This design was run with a modified .lib file in place of the original IHP SG13G2 PDK's. Gate delays, capacitances and power were changed (see the excerpt below), so these are not the results of the original IHP SG13G2. The PDK's .lef, .gds and wire RC files are unchanged.

`src/rtl/spi_master_ctrl.sv`:
```
// SPI initiator: serialises 10-bit commands as one SS_n-low frame and returns the
// 8-bit MISO reply for read-data commands. The SPI bit rate equals clk.
module spi_master_ctrl #(
    parameter int RD_GAP   = 1,
    parameter int IDLE_GAP = 1
) (
    input  logic       clk,
    input  logic       rst_n,
    input  logic       cmd_valid,
    input  logic [9:0] cmd_word,
    output logic       cmd_ready,
    output logic       rsp_valid,
    output logic [7:0] rsp_data,
    output logic       busy,
    output logic       SS_n,
    output logic       MOSI,
    input  logic       MISO
);

    // state  | meaning
    // IDLE   | ready for a command
    // START  | SS_n low, MOSI = cmd[9]
    // SHIFT  | cmd[9]..cmd[0] on MOSI, count 9 down to 0
    // WAIT   | read-data turnaround, MOSI = 0
    // RECV   | 8 MISO bits shifted into rsp_data
    // END    | SS_n high, rsp_valid for read-data frames
    // GAP    | extra SS_n-high cycles before IDLE
    typedef enum logic [2:0] {
        S_IDLE, S_START, S_SHIFT, S_WAIT, S_RECV, S_END, S_GAP
    } state_t;

    localparam logic [3:0] WAIT_LOAD = 4'(RD_GAP - 1);
    // END and the IDLE handshake cycle both count towards the high gap.
    localparam bit         HAS_GAP   = (IDLE_GAP > 2);
    localparam logic [3:0] GAP_LOAD  = HAS_GAP ? 4'(IDLE_GAP - 3) : 4'd0;

    state_t     state, state_d;
    logic [3:0] cnt, cnt_d;
    logic [9:0] cmd_q;
    logic       is_rd;
    logic       ss_n_d, mosi_d, rsp_valid_d;

    assign is_rd     = (cmd_q[9:8] == 2'b11);
    assign cmd_ready = (state == S_IDLE) && rst_n;
    assign busy      = (state != S_IDLE);

    always_comb begin
        state_d = state;
        cnt_d   = cnt;
        case (state)
            S_IDLE:  if (cmd_valid) state_d = S_START;
            S_START: begin
                state_d = S_SHIFT;
                cnt_d   = 4'd9;
            end
            S_SHIFT: begin
                if (cnt == 4'd0) begin
                    if (is_rd) begin
                        state_d = S_WAIT;
                        cnt_d   = WAIT_LOAD;
                    end else begin
                        state_d = S_END;
                    end
                end else begin
                    cnt_d = cnt - 4'd1;
                end
            end
            S_WAIT: begin
                if (cnt == 4'd0) begin
                    state_d = S_RECV;
                    cnt_d   = 4'd7;
                end else begin
                    cnt_d = cnt - 4'd1;
                end
            end
            S_RECV: begin
                if (cnt == 4'd0) state_d = S_END;
                else             cnt_d   = cnt - 4'd1;
            end
            S_END: begin
                if (HAS_GAP) begin
                    state_d = S_GAP;
                    cnt_d   = GAP_LOAD;
                end else begin
                    state_d = S_IDLE;
                end
            end
            S_GAP: begin
                if (cnt == 4'd0) state_d = S_IDLE;
                else             cnt_d   = cnt - 4'd1;
            end
            default: begin
                state_d = S_IDLE;
                cnt_d   = 4'd0;
            end
        endcase
    end

    // Pin values are decoded from the next state so they leave a flop directly.
    always_comb begin
        ss_n_d      = 1'b1;
        mosi_d      = 1'b0;
        rsp_valid_d = 1'b0;
        case (state_d)
            S_START: begin
                ss_n_d = 1'b0;
                mosi_d = cmd_word[9];
            end
            S_SHIFT: begin
                ss_n_d = 1'b0;
                mosi_d = cmd_q[cnt_d];
            end
            S_WAIT, S_RECV: ss_n_d = 1'b0;
            S_END:          rsp_valid_d = is_rd;
            default: ;
        endcase
    end

    always_ff @(posedge clk or negedge rst_n) begin
        if (!rst_n) begin
            state     <= S_IDLE;
            cnt       <= 4'd0;
            cmd_q     <= 10'd0;
            SS_n      <= 1'b1;
            MOSI      <= 1'b0;
            rsp_valid <= 1'b0;
            rsp_data  <= 8'h00;
        end else begin
            state     <= state_d;
            cnt       <= cnt_d;
            SS_n      <= ss_n_d;
            MOSI      <= mosi_d;
            rsp_valid <= rsp_valid_d;
            if (state == S_IDLE && cmd_valid) cmd_q <= cmd_word;
            if (state == S_RECV) rsp_data <= {rsp_data[6:0], MISO};
        end
    end

endmodule

```
`config.mk`:
```
export PLATFORM = ihp-sg13g2
export DESIGN_NAME = spi_master_ctrl
export DESIGN_NICKNAME = d
export VERILOG_FILES = /design/src/rtl/spi_master_ctrl.sv
export SDC_FILE = /design/constraint.sdc
export NUM_CORES = 1
export LEC_CHECK = 0
export BUFFER_PORTS_ARGS = -buffer_cell sg13g2_buf_2
export CAP_MARGIN = 15
export CORE_UTILIZATION = 51
export CTS_CLUSTER_SIZE = 7
export DETAILED_ROUTE_END_ITERATION = 16
export GPL_TIMING_DRIVEN = 0
export HOLD_SLACK_MARGIN = 0.06
export LIB_FILES = /design/modified/sg13g2_stdcell_typ_1p20V_25C.lib
export PLACE_DENSITY = 0.78
export SLEW_MARGIN = 0
export SYNTH_ARGS = -nofsm -noshare
export SYNTH_HDL_FRONTEND = slang
export SYNTH_SLANG_ARGS = --single-unit
```
`constraint.sdc`:
```
create_clock -name clk -period 1.05 [get_ports clk]
set_input_delay 0.0525 -clock clk [delete_from_list [all_inputs] [get_ports clk]]
set_output_delay 0.0525 -clock clk [all_outputs]
set_load 0.005 [all_outputs]
```
`ihp-sg13g2_excerpts/config.mk`:
```
# Excerpt of ihp-sg13g2/config.mk
# The design's config.mk overrides what is set with ?=.
export DONT_USE_CELLS += \
sg13g2_lgcp_1 \
sg13g2_sighold \
sg13g2_slgcp_1 \
sg13g2_dfrbp_2
export IO_PLACER_V ?= Metal2
export IO_PLACER_H ?= Metal3
export CORE_MARGIN ?= 17.5
export PLACE_DENSITY ?= 0.65
export MIN_ROUTING_LAYER    ?= Metal2
export MAX_ROUTING_LAYER    ?= Metal5
```
`ihp-sg13g2_excerpts/tech.lef`:
```
# Excerpt of ihp-sg13g2/lef/sg13g2_tech.lef
LAYER Metal2
  TYPE ROUTING ;
  DIRECTION VERTICAL ;
  PITCH 0.48 ;
  WIDTH 0.20 ;
END Metal2
LAYER Metal3
  TYPE ROUTING ;
  DIRECTION HORIZONTAL ;
  PITCH 0.42 ;
  WIDTH 0.20 ;
END Metal3
LAYER Metal4
  TYPE ROUTING ;
  DIRECTION VERTICAL ;
  PITCH 0.48 ;
  WIDTH 0.20 ;
END Metal4
LAYER Metal5
  TYPE ROUTING ;
  DIRECTION HORIZONTAL ;
  PITCH 0.42 ;
  WIDTH 0.20 ;
END Metal5
# Excerpt of ihp-sg13g2/lef/sg13g2_stdcell.lef
SITE CoreSite
  CLASS CORE ;
  SIZE 0.48 BY 3.78 ;
END CoreSite
```
`ihp-sg13g2_excerpts/setRC.tcl`:
```
# Excerpt of ihp-sg13g2/setRC.tcl
# kohm/um and pF/um, for estimates until the routed wires are extracted.
set_layer_rc -layer Metal2 -resistance 2.53519E-03 -capacitance 1.69121E-04
set_layer_rc -layer Metal3 -resistance 1.54329E-03 -capacitance 1.82832E-04
set_layer_rc -layer Metal4 -resistance 6.31424E-04 -capacitance 1.66454E-04
set_layer_rc -layer Metal5 -resistance 6.84051E-04 -capacitance 8.57431E-05
set_wire_rc -signal -resistance 2.07259E-03 -capacitance 1.73072E-04
set_wire_rc -clock -resistance 2.48603E-03 -capacitance 1.44812E-04
```
`ihp-sg13g2_excerpts/modified/cells.lib`:
```
/* modified .lib: these are not the original PDK's values */
/* An excerpt, not the whole library; the values are the modified ones that the flow read. It holds,
   for a selection of cell families, the type with the most instances after synthesis of run 1. Some
   cells of the worst setup path after synthesis of run 1 are included. Delay tables are given for
   some arcs of that path, cut to the rows and columns near its slews and loads. Where several
   tables fit an arc's edges, the slowest sets its delay; tables that set no delay on this path are
   left out. The other tables are samples, cut to their first index points. Other cells, attributes
   and tables are omitted. */
/* /design/modified/sg13g2_stdcell_typ_1p20V_25C.lib (modified) */
library (sg13g2_stdcell_typ_1p20V_25C) {
  delay_model : table_lookup;
  capacitive_load_unit (1,pf);
  leakage_power_unit : "1pW";
  time_unit : "1ns";
  voltage_unit : "1V";
  input_threshold_pct_fall : 50;
  input_threshold_pct_rise : 50;
  nom_voltage : 1.2;
  output_threshold_pct_fall : 50;
  output_threshold_pct_rise : 50;
  slew_lower_threshold_pct_fall : 20;
  slew_lower_threshold_pct_rise : 20;
  slew_upper_threshold_pct_fall : 80;
  slew_upper_threshold_pct_rise : 80;
  power_lut_template (POWER_7x7ds1) {
    variable_1 : input_transition_time;
    variable_2 : total_output_net_capacitance;
  }
  lu_table_template (TIMING_DELAY_7x7ds1) {
    variable_1 : input_net_transition;
    variable_2 : total_output_net_capacitance;
  }
  power_lut_template (passive_POWER_7x1ds1) {
    variable_1 : input_transition_time;
  }
  cell (sg13g2_a221oi_1) {
    area : 14.5152;
    pin (Y) {
      direction : "output";
      function : "!((A1*A2)+(B1*B2)+C1)";
      max_capacitance : 0.3;
      timing () {
        related_pin : "A2";
        timing_sense : negative_unate;
        timing_type : combinational;
        when : "(A1 * B1 * !B2 * !C1)";
        cell_rise (TIMING_DELAY_7x7ds1) {
          index_1 ("0.0186, 0.0966");
          index_2 ("0.001, 0.0234, 0.039");
          values ( \
            "0.136414, 0.366021, 0.523835", \
            "0.171221, 0.402273, 0.560326" \
          );
        }
      }
    }
    pin (A1) {
      direction : "input";
      capacitance : 0.00314454;
    }
    pin (A2) {
      direction : "input";
      capacitance : 0.00318262;
    }
    pin (B1) {
      direction : "input";
      capacitance : 0.0031;
    }
    pin (B2) {
      direction : "input";
      capacitance : 0.00320183;
    }
    pin (C1) {
      direction : "input";
      capacitance : 0.00302725;
    }
  }
  cell (sg13g2_a22oi_1) {
    area : 10.8486;
    cell_leakage_power : 127.756;
    pin (Y) {
      direction : "output";
      function : "!((A1*A2)+(B1*B2))";
      max_capacitance : 0.3;
      internal_power () {
        related_pin : "B2";
        rise_power (POWER_7x7ds1) {
          index_1 ("0.0186, 0.0966");
          index_2 ("0.001, 0.0234, 0.039");
          values ( \
            "0.0034367, 0.00376122, 0.00374556", \
            "0.00308501, 0.00346092, 0.00354116" \
          );
        }
      }
    }
    pin (A1) {
      direction : "input";
      capacitance : 0.00328983;
    }
    pin (A2) {
      direction : "input";
      capacitance : 0.00328143;
    }
    pin (B1) {
      direction : "input";
      capacitance : 0.00322014;
    }
    pin (B2) {
      direction : "input";
      capacitance : 0.00319631;
    }
  }
  cell (sg13g2_and2_1) {
    area : 9.072;
    cell_leakage_power : 167.884;
    pin (X) {
      direction : "output";
      function : "(A*B)";
      max_capacitance : 0.3;
      timing () {
        related_pin : "A";
        timing_sense : positive_unate;
        timing_type : combinational;
        cell_rise (TIMING_DELAY_7x7ds1) {
          index_1 ("0.0186, 0.0966, 0.174");
          index_2 ("0.001, 0.0234, 0.039");
          values ( \
            "0.052375, 0.106715, 0.14124", \
            "0.0778049, 0.132914, 0.167379", \
            "0.0944927, 0.150254, 0.184898" \
          );
        }
      }
    }
    pin (A) {
      direction : "input";
      capacitance : 0.00282224;
    }
    pin (B) {
      direction : "input";
      capacitance : 0.00281509;
    }
  }
  cell (sg13g2_buf_1) {
    area : 7.2576;
    cell_leakage_power : 201.88;
    pin (X) {
      direction : "output";
      function : "A";
      max_capacitance : 0.3;
    }
    pin (A) {
      direction : "input";
      capacitance : 0.00233129;
    }
  }
  cell (sg13g2_buf_16) {
    area : 45.36;
    pin (X) {
      direction : "output";
      function : "A";
      max_capacitance : 4.8;
      timing () {
        related_pin : "A";
        timing_sense : positive_unate;
        timing_type : combinational;
        cell_rise (TIMING_DELAY_7x7ds1) {
          index_1 ("0.0186, 0.0966");
          index_2 ("0.001, 0.3744");
          values ( \
            "0.0380593, 0.0883606", \
            "0.0636548, 0.114768" \
          );
        }
      }
    }
    pin (A) {
      direction : "input";
      capacitance : 0.0175614;
    }
  }
  cell (sg13g2_dfrbpq_1) {
    area : 48.9888;
    cell_leakage_power : 536.042;
    pin (Q) {
      direction : "output";
      function : "IQ";
      max_capacitance : 0.3;
      timing () {
        related_pin : "CLK";
        timing_sense : non_unate;
        timing_type : rising_edge;
        cell_rise (TIMING_DELAY_7x7ds1) {
          index_1 ("0.0186, 0.0966");
          index_2 ("0.001, 0.0234");
          values ( \
            "0.157875, 0.223772", \
            "0.195822, 0.262299" \
          );
        }
      }
    }
    pin (CLK) {
      direction : "input";
      capacitance : 0.00307434;
      internal_power () {
        rise_power (passive_POWER_7x1ds1) {
          index_1 ("0.0186, 0.0966, 0.174");
          values ( \
            "0.0160179, 0.0154577, 0.015496" \
          );
        }
      }
    }
    pin (D) {
      direction : "input";
      capacitance : 0.00157578;
    }
    pin (RESET_B) {
      direction : "input";
      capacitance : 0.00564619;
    }
    ff (IQ,IQN) {
      clear : "RESET_B'";
      clocked_on : "CLK";
      next_state : "D";
    }
  }
  cell (sg13g2_inv_1) {
    area : 5.4432;
    cell_leakage_power : 65.5233;
    pin (Y) {
      direction : "output";
      function : "!(A)";
      max_capacitance : 0.3;
      timing () {
        related_pin : "A";
        timing_sense : negative_unate;
        timing_type : combinational;
        cell_rise (TIMING_DELAY_7x7ds1) {
          index_1 ("0.0186, 0.0966, 0.174");
          index_2 ("0.001, 0.0234");
          values ( \
            "0.0185082, 0.0764072", \
            "0.0358501, 0.114641", \
            "0.0445134, 0.144927" \
          );
        }
      }
    }
    pin (A) {
      direction : "input";
      capacitance : 0.00326889;
    }
  }
  cell (sg13g2_mux2_1) {
    area : 18.144;
    cell_leakage_power : 411.386;
    pin (X) {
      direction : "output";
      function : "(!S*A0)+(S*A1)";
      max_capacitance : 0.3;
      timing () {
        related_pin : "A0";
        timing_sense : positive_unate;
        timing_type : combinational;
        cell_rise (TIMING_DELAY_7x7ds1) {
          index_1 ("0.0186, 0.0966");
          index_2 ("0.001, 0.0234");
          values ( \
            "0.0521009, 0.0986729", \
            "0.0755211, 0.122313" \
          );
        }
      }
      internal_power () {
        related_pin : "S";
        rise_power (POWER_7x7ds1) {
          index_1 ("0.0186, 0.0966");
          index_2 ("0.001, 0.0234");
          values ( \
            "0.0185166, 0.019293", \
            "0.0183303, 0.0190673" \
          );
        }
      }
    }
    pin (A0) {
      direction : "input";
      capacitance : 0.00255811;
    }
    pin (A1) {
      direction : "input";
      capacitance : 0.00265384;
    }
    pin (S) {
      direction : "input";
      capacitance : 0.00464629;
    }
  }
  cell (sg13g2_nand2b_1) {
    area : 9.072;
    cell_leakage_power : 217.364;
    pin (Y) {
      direction : "output";
      function : "!(!A_N*B)";
      max_capacitance : 0.3;
    }
    pin (A_N) {
      direction : "input";
      capacitance : 0.00201796;
    }
    pin (B) {
      direction : "input";
      capacitance : 0.00272283;
    }
  }
  cell (sg13g2_nand4_1) {
    area : 10.8864;
    pin (Y) {
      direction : "output";
      function : "!(A*B*C*D)";
      max_capacitance : 0.3;
      timing () {
        related_pin : "D";
        timing_sense : negative_unate;
        timing_type : combinational;
        cell_fall (TIMING_DELAY_7x7ds1) {
          index_1 ("0.0186, 0.0966");
          index_2 ("0.001, 0.0234");
          values ( \
            "0.0730015, 0.229583", \
            "0.0957387, 0.255187" \
          );
        }
      }
    }
    pin (A) {
      direction : "input";
      capacitance : 0.00258393;
    }
    pin (B) {
      direction : "input";
      capacitance : 0.00270931;
    }
    pin (C) {
      direction : "input";
      capacitance : 0.00272616;
    }
    pin (D) {
      direction : "input";
      capacitance : 0.00269941;
    }
  }
  cell (sg13g2_nor2_1) {
    area : 7.2576;
    cell_leakage_power : 86.2404;
    pin (Y) {
      direction : "output";
      function : "!(A+B)";
      max_capacitance : 0.3;
    }
    pin (A) {
      direction : "input";
      capacitance : 0.00352719;
    }
    pin (B) {
      direction : "input";
      capacitance : 0.00338611;
    }
  }
  cell (sg13g2_nor2b_2) {
    area : 12.7008;
    pin (Y) {
      direction : "output";
      function : "!(A+!B_N)";
      max_capacitance : 0.6;
      timing () {
        related_pin : "B_N";
        timing_sense : positive_unate;
        timing_type : combinational;
        cell_rise (TIMING_DELAY_7x7ds1) {
          index_1 ("0.0186, 0.0966");
          index_2 ("0.001, 0.0468");
          values ( \
            "0.0769862, 0.209702", \
            "0.114252, 0.247084" \
          );
        }
      }
    }
    pin (A) {
      direction : "input";
      capacitance : 0.00657911;
    }
    pin (B_N) {
      direction : "input";
      capacitance : 0.00310935;
    }
  }
  cell (sg13g2_o21ai_1) {
    area : 9.072;
    cell_leakage_power : 179.829;
    pin (Y) {
      direction : "output";
      function : "!((A1+A2)*B1)";
      max_capacitance : 0.3;
      timing () {
        related_pin : "A1";
        timing_sense : negative_unate;
        timing_type : combinational;
        cell_rise (TIMING_DELAY_7x7ds1) {
          index_1 ("0.0186, 0.0966, 0.174");
          index_2 ("0.001, 0.0234, 0.039");
          values ( \
            "0.0534732, 0.178902, 0.264787", \
            "0.0762786, 0.204826, 0.290938", \
            "0.0911072, 0.227012, 0.313439" \
          );
        }
      }
    }
    pin (A1) {
      direction : "input";
      capacitance : 0.00293325;
    }
    pin (A2) {
      direction : "input";
      capacitance : 0.00290632;
    }
    pin (B1) {
      direction : "input";
      capacitance : 0.00279238;
    }
  }
  cell (sg13g2_or2_1) {
    area : 9.072;
    cell_leakage_power : 145.917;
    pin (X) {
      direction : "output";
      function : "(A+B)";
      max_capacitance : 0.3;
      timing () {
        related_pin : "A";
        timing_sense : positive_unate;
        timing_type : combinational;
        cell_rise (TIMING_DELAY_7x7ds1) {
          index_1 ("0.0186, 0.0966, 0.174");
          index_2 ("0.001, 0.0234");
          values ( \
            "0.045657, 0.0990962", \
            "0.0757596, 0.129623", \
            "0.0951726, 0.14974" \
          );
        }
      }
    }
    pin (A) {
      direction : "input";
      capacitance : 0.00298719;
    }
    pin (B) {
      direction : "input";
      capacitance : 0.00277952;
    }
  }
}
```
# results with the modified .lib
**Use of the excerpt's cells after synthesis of run 1**

Cells by type:

| library cell | count | area (sq um) |
|---|---|---|
| dfrbpq_1 | 28 | 1,371.7 |
| mux2_1 | 25 | 453.6 |
| inv_1 | 11 | 59.9 |
| a22oi_1 | 8 | 86.8 |
| nor2_1 | 8 | 58.1 |
| o21ai_1 | 7 | 63.5 |
| and2_1 | 6 | 54.4 |
| nand2b_1 | 6 | 54.4 |
| buf_1 | 5 | 36.3 |
| a221oi_1 | 3 | 43.5 |
| nor2b_2 | 2 | 25.4 |
| nand4_1 | 2 | 21.8 |
| or2_1 | 2 | 18.1 |
| buf_16 | 1 | 45.4 |
| other types (16) | 33 | 364.7 |
| all cells | 147 | 2,757.6 |

**Worst setup path after synthesis of run 1, arc by arc**

No wires, ideal clock.

- Kind: register -> register
- Launch clock arrival: 0.0000 ns

Arcs:

| library cell | pins | transitions | input transition (ns) | load (pF) | cell delay (ns) |
|---|---|---|---|---|---|
| dfrbpq_1 | CLK to Q | rise to rise | 0.0000 | 0.0199 | 0.2043 |
| buf_16 | A to X | rise to rise | 0.0906 | 0.0357 | 0.0664 |
| nor2b_2 | B_N to Y | rise to rise | 0.0178 | 0.0068 | 0.0934 |
| nor3_1 | C to Y | rise to fall | 0.0464 | 0.0031 | 0.0370 |
| a221oi_1 | A2 to Y | fall to rise | 0.0372 | 0.0151 | 0.2891 |
| nor2b_1 | A to Y | rise to fall | 0.2933 | 0.0032 | 0.0766 |
| a22oi_1 | A2 to Y | fall to rise | 0.0598 | 0.0028 | 0.1012 |
| nand4_1 | D to Y | rise to fall | 0.0744 | 0.0016 | 0.0934 |

- Arrival time: 0.9615 ns
- Required time: 0.9183 ns
- Slack: -0.0432 ns

# results with the modified .lib
==> summary.md, run 1 <==
| Metric | Value |
|---|---|
| Layout cell share with drive strength beyond 1 | 33.33% |
| Maxcap violations | 0 |
| Required @ worst endpoint | 1.06 ns |
| Critical path origin | cnt[2] |
| Final hold vios | 0 |
| Share of the synthesized area in the top cell type | 49.74% |
| Worst endpoint data arrival time | 1.18 ns |
| # diodes | 0 |
| Placed Cells | 185 |
| Clock Latency Late Sink | 0.13 ns |
| Final Skew | 0.005402 ns |
| Global route overflow | 0 |
| Clock power frac | 6.8% |
| Worst-Margin Slew | 0.1974 ns |
| Row count | 19 |
| Minimum clock period | 1.175 ns |
| Reg2Reg Capture Point | SS_n |
| Htree depth | 2 |
| Layout Nets | 247 |
| Post-Syn Nets | 161 |
| Die height | 108.5 um |
| Die outline width | 108.5 um |
| Antenna viol nets, final | 0 |
| Filler cells | 203 |
| P per Cell Area | 1886 nW/um^2 |
| Switching Share | 24.13% |
| Root buffer cell | buf_4 |
| Slew headroom | 92.13% |
| Mapped Area | 2758 sq um |
| Max-fanout violation count | 0 |
| Area Overhead vs Synth | 38.29% |
| Ports | 27 |
| Initial Util | 52.63% |
| Switching pwr | 1736 uW |
| Failing checks | negative setup slack |
| VDD IR max | 22680 uV |
| Worst Setup Slack, final | -0.1249 ns |
| DP Worst Slack | -0.3565 ns |
| Core box area | 5240 sq um |
| CTS buffer count | 5 |
| Post-synth cell types | 30 |
| Die area | 11780 sq um |
| Multi-input combinational cell area | 1279 sq um |
| GRT Resource Usage Total | 6.983% |
| WL Metal2 | 3570 um |
| Commonest cells after routing, fill and taps aside | buf_1, buf_2, mux2_1 |
| Finished Core Util | 72.78% |
| Setup CP Type | flop to flop |
| CTS Sinks | 28 |
| IO Port Bufs | 26 |
| Total vias in the final route | 1543 |
| Critical Path End Type | flop |
| Remaining DRCs | 0 |
| Setup TNS | -0.3254 ns |
| Clk slew on worst S/H paths | 0.04 ns |
| Largest net degree at the start of global routing | 9 |
| Hold Slack | 0.1080 ns |
| Non-Filler Instances | 234 |
| Area leader, netlist | dfrbpq_1 |
| Worst Setup Start Kind | flop |
| FF+latch count, synth | 28 |
| Final Slew Violations | 0 |
| DR vias/cell | 6.594 |
| Gp weighted congestion | 0.4796 |
| First-pass GRT wire length | 9324 um |
| Internal | 5458 uW |
| Crit path to | SS_n |
| Register area | 1384 sq um |
| Total Routed Length | 6625 um |
| Logic gate share of total power | 47.5% |
| RSZ-0062 raised after global routing | true |
| 1st-pass router iterations | 4 |
| Metal4 wire length | 640 um |
| FF-to-FF path depth | 9 |
| Synth area leaders | dfrbpq_1, mux2_1, a22oi_1, o21ai_1, inv_1 |
| CP Max Fanout | 4 |
| Yosys warning count | 1 |
| Max Root-Sink Buffers | 2 |
| Tcrit/Tclk final | 111.9% |
| Final count of negative-setup-slack endpoints | 4 |
| Fmax | 0.8511 GHz |
| Reg power frac | 45.7% |
| TritonCTS clock tree | built |
| Initial DRC count | 125 |
| Mean post-synth cell area | 18.76 sq um |
| Syn Inst Count | 147 |
| Routed length on Metal3 | 2413 um |
| # Taps | 0 |
| Reg-to-Reg Start | cnt[2] |
| Vias in the first global route | 1448 |
| Min-delay worst type | input port to flop |
| DR WL/cell | 28.31 um |
| Half-perimeter wire length after detailed placement | 3870 um |
| Seq/Total Area, Yosys | 49.74% |
| R2R Setup Slk | -0.12 ns |
| Initial antenna violation count | 0 |
| Leakage power | 0.1654 uW |
| Run status | finished, violations left |
## stage by stage
step | cell area (sq um) | power, uW
after floorplan | 2760 | 5139
after global routing | 3814 | 7458
final | 3814 | 7194
after global placement | 2996 | 5524
after CTS | 3574 | 6575
after detailed placement | 3083 | 5660
## power groups by stage
stage / sequential [uW] / clock (uW) / combinational [uW]
final: 3290 / 489 / 3420
after global routing: 3310 / 536 / 3610
after CTS: 3270 / 489 / 2820
after detailed placement: 3280 / 0 / 2380
after global placement: 3260 / 0 / 2260
after floorplan: 3220 / 0 / 1920
## synthesized netlist by cell type
master and number:
or2_1 2, nor3_2 1, nor4_1 2, a22oi_1 8, inv_1 11, o21ai_1 7
nand2b_2 1, buf_1 5, nor3_1 4, nor2b_2 2, buf_8 1, a21oi_1 6
buf_16 1, nor2_1 8, nand4_1 2, or4_1 1, and2_1 6, and3_1 2
nor2_2 1, nand2b_1 6, buf_4 1, nor2b_1 3, nor4_2 1, a221oi_1 3
mux2_1 25, nand3_1 1, nand3b_1 1, dfrbpq_1 28, a21o_1 2, nand2_1 5
## what timing repair did
| action | CTS | global route |
|---|---|---|
| gates resized for setup | 26 | 20 |
| pin swaps | 9 | 13 |
| setup endpoints to repair | 14 | 13 |
| setup buffers | 16 | 15 |
| hold buffers | 10 | 1 |
| hold endpoints to repair | 10 | 1 |
## cell type report
class	instances	area share, %
clock buffers	8	2.474
flip-flops and latches	28	36.30
inverters	11	1.760
plain buffers	8	3.330
repair buffers	79	22.60
multi-input cells	100	33.54
## metal layers
metal   track usage, %  share of wire [%]
Metal2           20.65                 54
Metal3           8.473                 36
Metal4          0.6504                9.7
Metal5               0                  0
## how the worst min path moves through the flow
stage | startpoint | end | slack (ns) | cells after the start
finish | cmd_valid | SS_n | 0.11 | 3
global route | cmd_valid | SS_n | 0.10 | 3
CTS | cmd_word[9] | cmd_q[9] | 0.07 | 2
detailed placement | cmd_word[1] | cmd_q[1] | 0.20 | 2
global placement | cmd_word[8] | cmd_q[8] | 0.19 | 2
floorplan | rst_n | MOSI | 0.15 | 0
## sequential cells by signal (all words and copies together) (netlist names)
| signal | flops |
|---|---|
| MOSI | 1 |
| SS_n | 1 |
| cmd_q | 10 |
| cnt | 4 |
| rsp_data | 8 |
| rsp_valid | 1 |
| state | 3 |
## critical path: stages, from the launching register on
cell and delay (ns):
dfrbpq_2 0.20, buf_2 0.05, nor4_2 0.15, buf_2 0.08, nand2_2 0.07, buf_1 0.06
a22oi_1 0.10, o21ai_1 0.12, a21oi_2 0.12, a21oi_2 0.09
## logic make-up after synthesis
logic type	share of synthesized area [%]
muxes	16.45
buffers and inverters	6.514
DFF	49.74
AOI/OAI and AO/OA	9.924
and+or+nand+nor	17.37
Power figures use the tool's default switching activity.
==> run 2: changes to the inputs <==
Settings changed: CORE_UTILIZATION 51 to 55, PLACE_DENSITY 0.78 to 0.8.
Clock period 1.05 ns to 1.41 ns, I/O delays scaled along.
# results with the modified .lib
==> run 2 against run 1 <==
Non-clock buffer count shrank 38. Combinational power is 46% lower. Hold slack lost 0.030 ns. Clock-buffer cell count down 3. Via count shrank 15%. The flow now finishes without violations. Sequential power down 26%. Setup slack improved by 0.21 ns. Flip-flop and latch count is the same. Die area down 5.0%.
==> summary.md, run 2 (same netlist as run 1, synthesis figures left out) <==
| Metric | Value |
|---|---|
| Top Metal Used | Metal5 |
| Maxcap violations | 0 |
| Logic gate share of total power | 40.4% |
| Area Overhead vs Synth | 15.20% |
| Total Routed Length | 5090 um |
| Metal4 wire length | 490 um |
| Critical path, cell by cell | buf_1 > buf_1 > nor2_2 > buf_1 > and2_1 > a221oi_1 > a21oi_1 > a21oi_1 |
| GRT Resource Usage Total | 6.560% |
| Min-delay worst type | input port to flop |
| VDD IR max | 15430 uV |
| Final count of negative-setup-slack endpoints | 0 |
| Run status | completed |
| CTS buffer count | 5 |
| Die outline width | 105.8 um |
| Core box area | 4768 sq um |
| TritonCTS clock tree | built |
| Root buffer cell | buf_4 |
| WP depth | 8 |
| Clk slew on worst S/H paths | 0.04 ns |
| Layout Nets | 209 |
| Hold Slack | 0.07843 ns |
| P per Cell Area | 1448 nW/um^2 |
| Fmax | 0.7565 GHz |
| Largest net degree at the start of global routing | 9 |
| Worst endpoint data arrival time | 1.32 ns |
| Hold-fix buffers, CTS | 0 |
| Setup CP Type | flop to flop |
| Switching Share | 22.28% |
| Half-perimeter wire length after detailed placement | 3969 um |
| Minimum clock period | 1.322 ns |
| Clock power frac | 6.8% |
| Initial Util | 57.84% |
| Tcrit/Tclk final | 93.75% |
| Worst Setup Slack, final | 0.08812 ns |
| Die height | 105.8 um |
| Switching pwr | 1025 uW |
| CP Max Fanout | 8 |
| 1st-pass router iterations | 4 |
| RSZ-0062 raised after global routing | false |
| Remaining DRCs | 0 |
| Total vias in the final route | 1306 |
| Reg power frac | 52.9% |
| Initial antenna violation count | 0 |
| Commonest cells after routing, fill and taps aside | dfrbpq_1, buf_2, mux2_1 |
| Vias in the first global route | 1223 |
| Setup TNS | 0 ns |
| Buf/Inv on CP | 3 |
| Worst hold path depth | 2 |
| Layout cell share with drive strength beyond 1 | 21.24% |
| Initial DRC count | 260 |
| Worst-Margin Slew | 0.2973 ns |
| CTS Sinks | 28 |
| Critical Path End Type | flop |
| Slew headroom | 88.14% |
| IO Port Bufs | 26 |
| Finished Core Util | 66.63% |
| Row count | 18 |
| DP Worst Slack | -0.02697 ns |
| Max-fanout violation count | 0 |
| Final hold vios | 0 |
| Most used cell along the critical path | buf_1 |
| # Taps | 0 |
| # diodes | 0 |
| Required @ worst endpoint | 1.41 ns |
| WL Metal2 | 2734 um |
| Final Skew | 0.003420 ns |
| Largest register FFs | 10 |
| Max Root-Sink Buffers | 2 |
| CP top delay family | compound AO/OA/AOI/OAI gates |
| Ports | 27 |
| Internal | 3575 uW |
| Largest registers | cmd_q (10), rsp_data (8), cnt (4) |
| Die area | 11200 sq um |
| DR vias/cell | 6.767 |
| Final Slew Violations | 0 |
| Antenna viol nets, final | 0 |
| Critical path's slowest cell | dfrbpq_1 |
| First-pass GRT wire length | 7862 um |
| Clock Latency Late Sink | 0.13 ns |
| Worst Setup Start Kind | flop |
| Global route overflow | 0 |
| Htree depth | 2 |
| FF-to-FF path depth | 8 |
| DR WL/cell | 26.37 um |
| Most common cell after layout, fill and taps aside | dfrbpq_1 |
| Routed length on Metal3 | 1848 um |
| Largest Register | cmd_q |
| Critical path's largest stage delay | 0.23 ns |
| Gp weighted congestion | 0.4911 |
| Leakage power | 0.1466 uW |
[run 2: cell count changes in the layout (fill, tap and decap cells not counted), sizes merged]
cell / change
buf: -30
dlygate4sd3: -11
[run 2: area by class of cell]
cell class / instances / area, sq um
Buffer: 8 / 119.8
Clock buffer: 5 / 72.58
Fill cell: 237 / 1591
Inverter: 11 / 59.88
Multi-Input combinational cell: 100 / 1207
Sequential cell: 28 / 1372
Timing Repair Buffer: 41 / 346.6
[run 2: per-layer routing]
metal / vias to the layer above / track usage (%)
Metal4: 2 / 0.04401
Metal5: - / 0
Metal1: 634 / -
Metal3: 87 / 8.510
Metal2: 583 / 19.06
[run 2: repair_timing]
action,in CTS,in global routing
gates resized for setup,0,0
setup buffers,2,2
pin swaps,1,1
endpoints found under the setup margin,1,1
[run 2: power by group through the flow]
stage	Clock, uW	Combinational (uW)	Sequential [uW]
2_1_floorplan	0	1430	2400
3_3_place_gp	0	1690	2420
3_5_place_dp	0	1790	2450
4_1_cts	317	1820	2430
5_1_grt	342	1990	2460
6_report	311	1860	2430
[run 2: worst paths after layout]
check / from / end / slack (ns)
worst min-delay path: cmd_word[5] / cmd_q[5] / 0.08
worst max register to register: state[1] / SS_n / 0.09
worst min register to register: rsp_data[7] / rsp_data[7] / 0.28
min in group asynchronous: rst_n / rsp_valid / 0.10
worst max-delay path: state[1] / SS_n / 0.09
max in group asynchronous: rst_n / state[1] / 0.96
[run 2: per-stage QoR]
step                      power, uW  instances  area (sq um)
final                          4601        193          3177
after global routing           4789        193          3177
after CTS                      4574        191          3163
after detailed placement       4232        184          3074
after global placement         4107        173          2994
after floorplan                3823        147          2758
==> run 3: changes to the inputs <==
Settings changed: BUFFER_PORTS_ARGS -buffer_cell sg13g2_buf_2 to -buffer_cell sg13g2_buf_4, CAP_MARGIN 15 to 30, SETUP_SLACK_MARGIN set to 0.3.
# results with the modified .lib
==> run 3 against run 2 <==
Clock power barely moved. Non-clock buffer count rose by 20. Utilization grew 8.6 points. Global-route usage fell by 0.085 points. Critical endpoint is now MOSI. Via count did not move. Largest power group unchanged. Clock-buffer cell count unchanged. Sequential power barely moved. First-iteration DRC count decreased by 52%. Wire length is 2.1% higher. Setup slack better by 0.18 ns. Power grew 8.7%. Cell count is 10% higher.
==> summary.md, run 3 (same netlist as run 1, synthesis figures left out) <==
| Metric | Value |
|---|---|
| Final Slew Violations | 0 |
| Commonest cells after routing, fill and taps aside | buf_4, buf_1, mux2_1 |
| Largest registers | cmd_q (10), rsp_data (8), cnt (4) |
| CP top delay family | simple AND/OR/NAND/NOR gates |
| Initial antenna violation count | 0 |
| Final Skew | 0.002194 ns |
| Tcrit/Tclk final | 80.87% |
| CTS buffer count | 5 |
| Htree depth | 2 |
| GRT Resource Usage Total | 6.475% |
| Setup CP Type | flop to flop |
| Die outline width | 105.8 um |
| Worst Setup Start Kind | flop |
| Gp weighted congestion | 0.5009 |
| Hold Slack | 0.07710 ns |
| Hold-fix buffers, CTS | 0 |
| CTS Sinks | 28 |
| 1st-pass router iterations | 4 |
| Vias in the first global route | 1294 |
| Max-fanout violation count | 0 |
| Finished Core Util | 75.27% |
| Layout cell share with drive strength beyond 1 | 30.52% |
| Area Overhead vs Synth | 30.13% |
| Remaining DRCs | 0 |
| DR vias/cell | 6.131 |
| Run status | completed |
| Layout Nets | 229 |
| DR WL/cell | 24.40 um |
| Critical path's largest stage delay | 0.20 ns |
| Max Root-Sink Buffers | 2 |
| RSZ-0062 raised after global routing | true |
| Critical Path End Type | flop |
| Initial Util | 57.84% |
| Root buffer cell | buf_4 |
| Global route overflow | 0 |
| Slew headroom | 93.48% |
| IO Port Bufs | 26 |
| Minimum clock period | 1.140 ns |
| # diodes | 0 |
| Required @ worst endpoint | 1.42 ns |
| Min-delay worst type | input port to flop |
| Maxcap violations | 0 |
| Total Routed Length | 5197 um |
| Ports | 27 |
| Most common cell after layout, fill and taps aside | buf_4 |
| Placed cell area | 3215 sq um |
| Core box area | 4768 sq um |
| Worst-Margin Slew | 0.1636 ns |
| First-pass GRT wire length | 7984 um |
| VDD IR max | 12650 uV |
| Critical path, cell by cell | buf_16 > buf_16 > buf_2 > buf_1 > buf_1 > nor4_1 > a221oi_1 > o21ai_1 > nand4_1 > nand4_1 |
| Filler cells | 199 |
| Largest net degree at the start of global routing | 9 |
| Finished Cell Area | 3589 sq um |
| Total vias in the final route | 1306 |
| Buf/Inv on CP | 5 |
| R2R Setup Slk | 0.27 ns |
| Critical path's slowest cell | dfrbpq_2 |
| Fmax | 0.8770 GHz |
| Worst endpoint data arrival time | 1.15 ns |
| CP Max Fanout | 8 |
| Clk slew on worst S/H paths | 0.03 ns |
| TritonCTS clock tree | built |
| Row count | 18 |
| Final hold vios | 0 |
| # Taps | 0 |
| Die area | 11200 sq um |
| WL Metal2 | 2991 um |
| Leakage power | 0.1344 uW |
| Clock Latency Late Sink | 0.13 ns |
| Routed length on Metal3 | 2011 um |
| Initial DRC count | 126 |
| Metal4 wire length | 194 um |
| Largest Register | cmd_q |
| Antenna viol nets, final | 0 |
| Final count of negative-setup-slack endpoints | 0 |
| Half-perimeter wire length after detailed placement | 3834 um |
| P per Cell Area | 1394 nW/um^2 |
| Die height | 105.8 um |
| Largest register FFs | 10 |
run 3: report_power, final:
part	total (uW)	switching, uW	internal (uW)
clock	310	162	148
combinational	2250	753	1490
sequential	2440	167	2280
run 3: per-stage QoR:
step                instances  TNS (ns)  total power (uW)  setup slack, ns
CTS                       195         0              4719           0.2695
floorplan                 147         0              3823           0.3168
global placement          173         0              4184           0.1437
detailed placement        184  -0.04682              4283         -0.04682
global route              213         0              5234           0.1917
finish                    213         0              5002           0.2698
run 3: final cells by class:
class	count	area (sq um)	share of cell area [%]
Multi-Input combinational cell	100	1245	34.68
Timing Repair Buffer	61	704.0	19.62
Clock buffer	5	72.58	2.022
Sequential cell	28	1384	38.57
Buffer	8	121.6	3.387
Inverter	11	61.69	1.719
run 3: path summary, 6_finish.rpt:
| path | startpoint | to | cells past startpoint |
|---|---|---|---|
| max | state[0] | MOSI | 10 |
| min | MISO | rsp_data[0] | 2 |
| max reg2reg | state[0] | MOSI | 10 |
| min reg2reg | cmd_q[6] | cmd_q[6] | 1 |
| max in group asynchronous | rst_n | rsp_data[1] | 3 |
| min in group asynchronous | rst_n | state[2] | 1 |
run 3: routing by layer:
metal	track usage [%]	up-vias	share of wire, %
Metal2	17.96	578	58
Metal1	-	677	-
Metal5	0	-	0
Metal4	0	0	3.7
Metal3	9.073	51	39
run 3: repair_timing:
| item | CTS | global route |
|---|---|---|
| endpoints found under the setup margin | 12 | 11 |
| resized for setup | 10 | 16 |
| setup buffers | 6 | 18 |
| pin swaps | 6 | 5 |
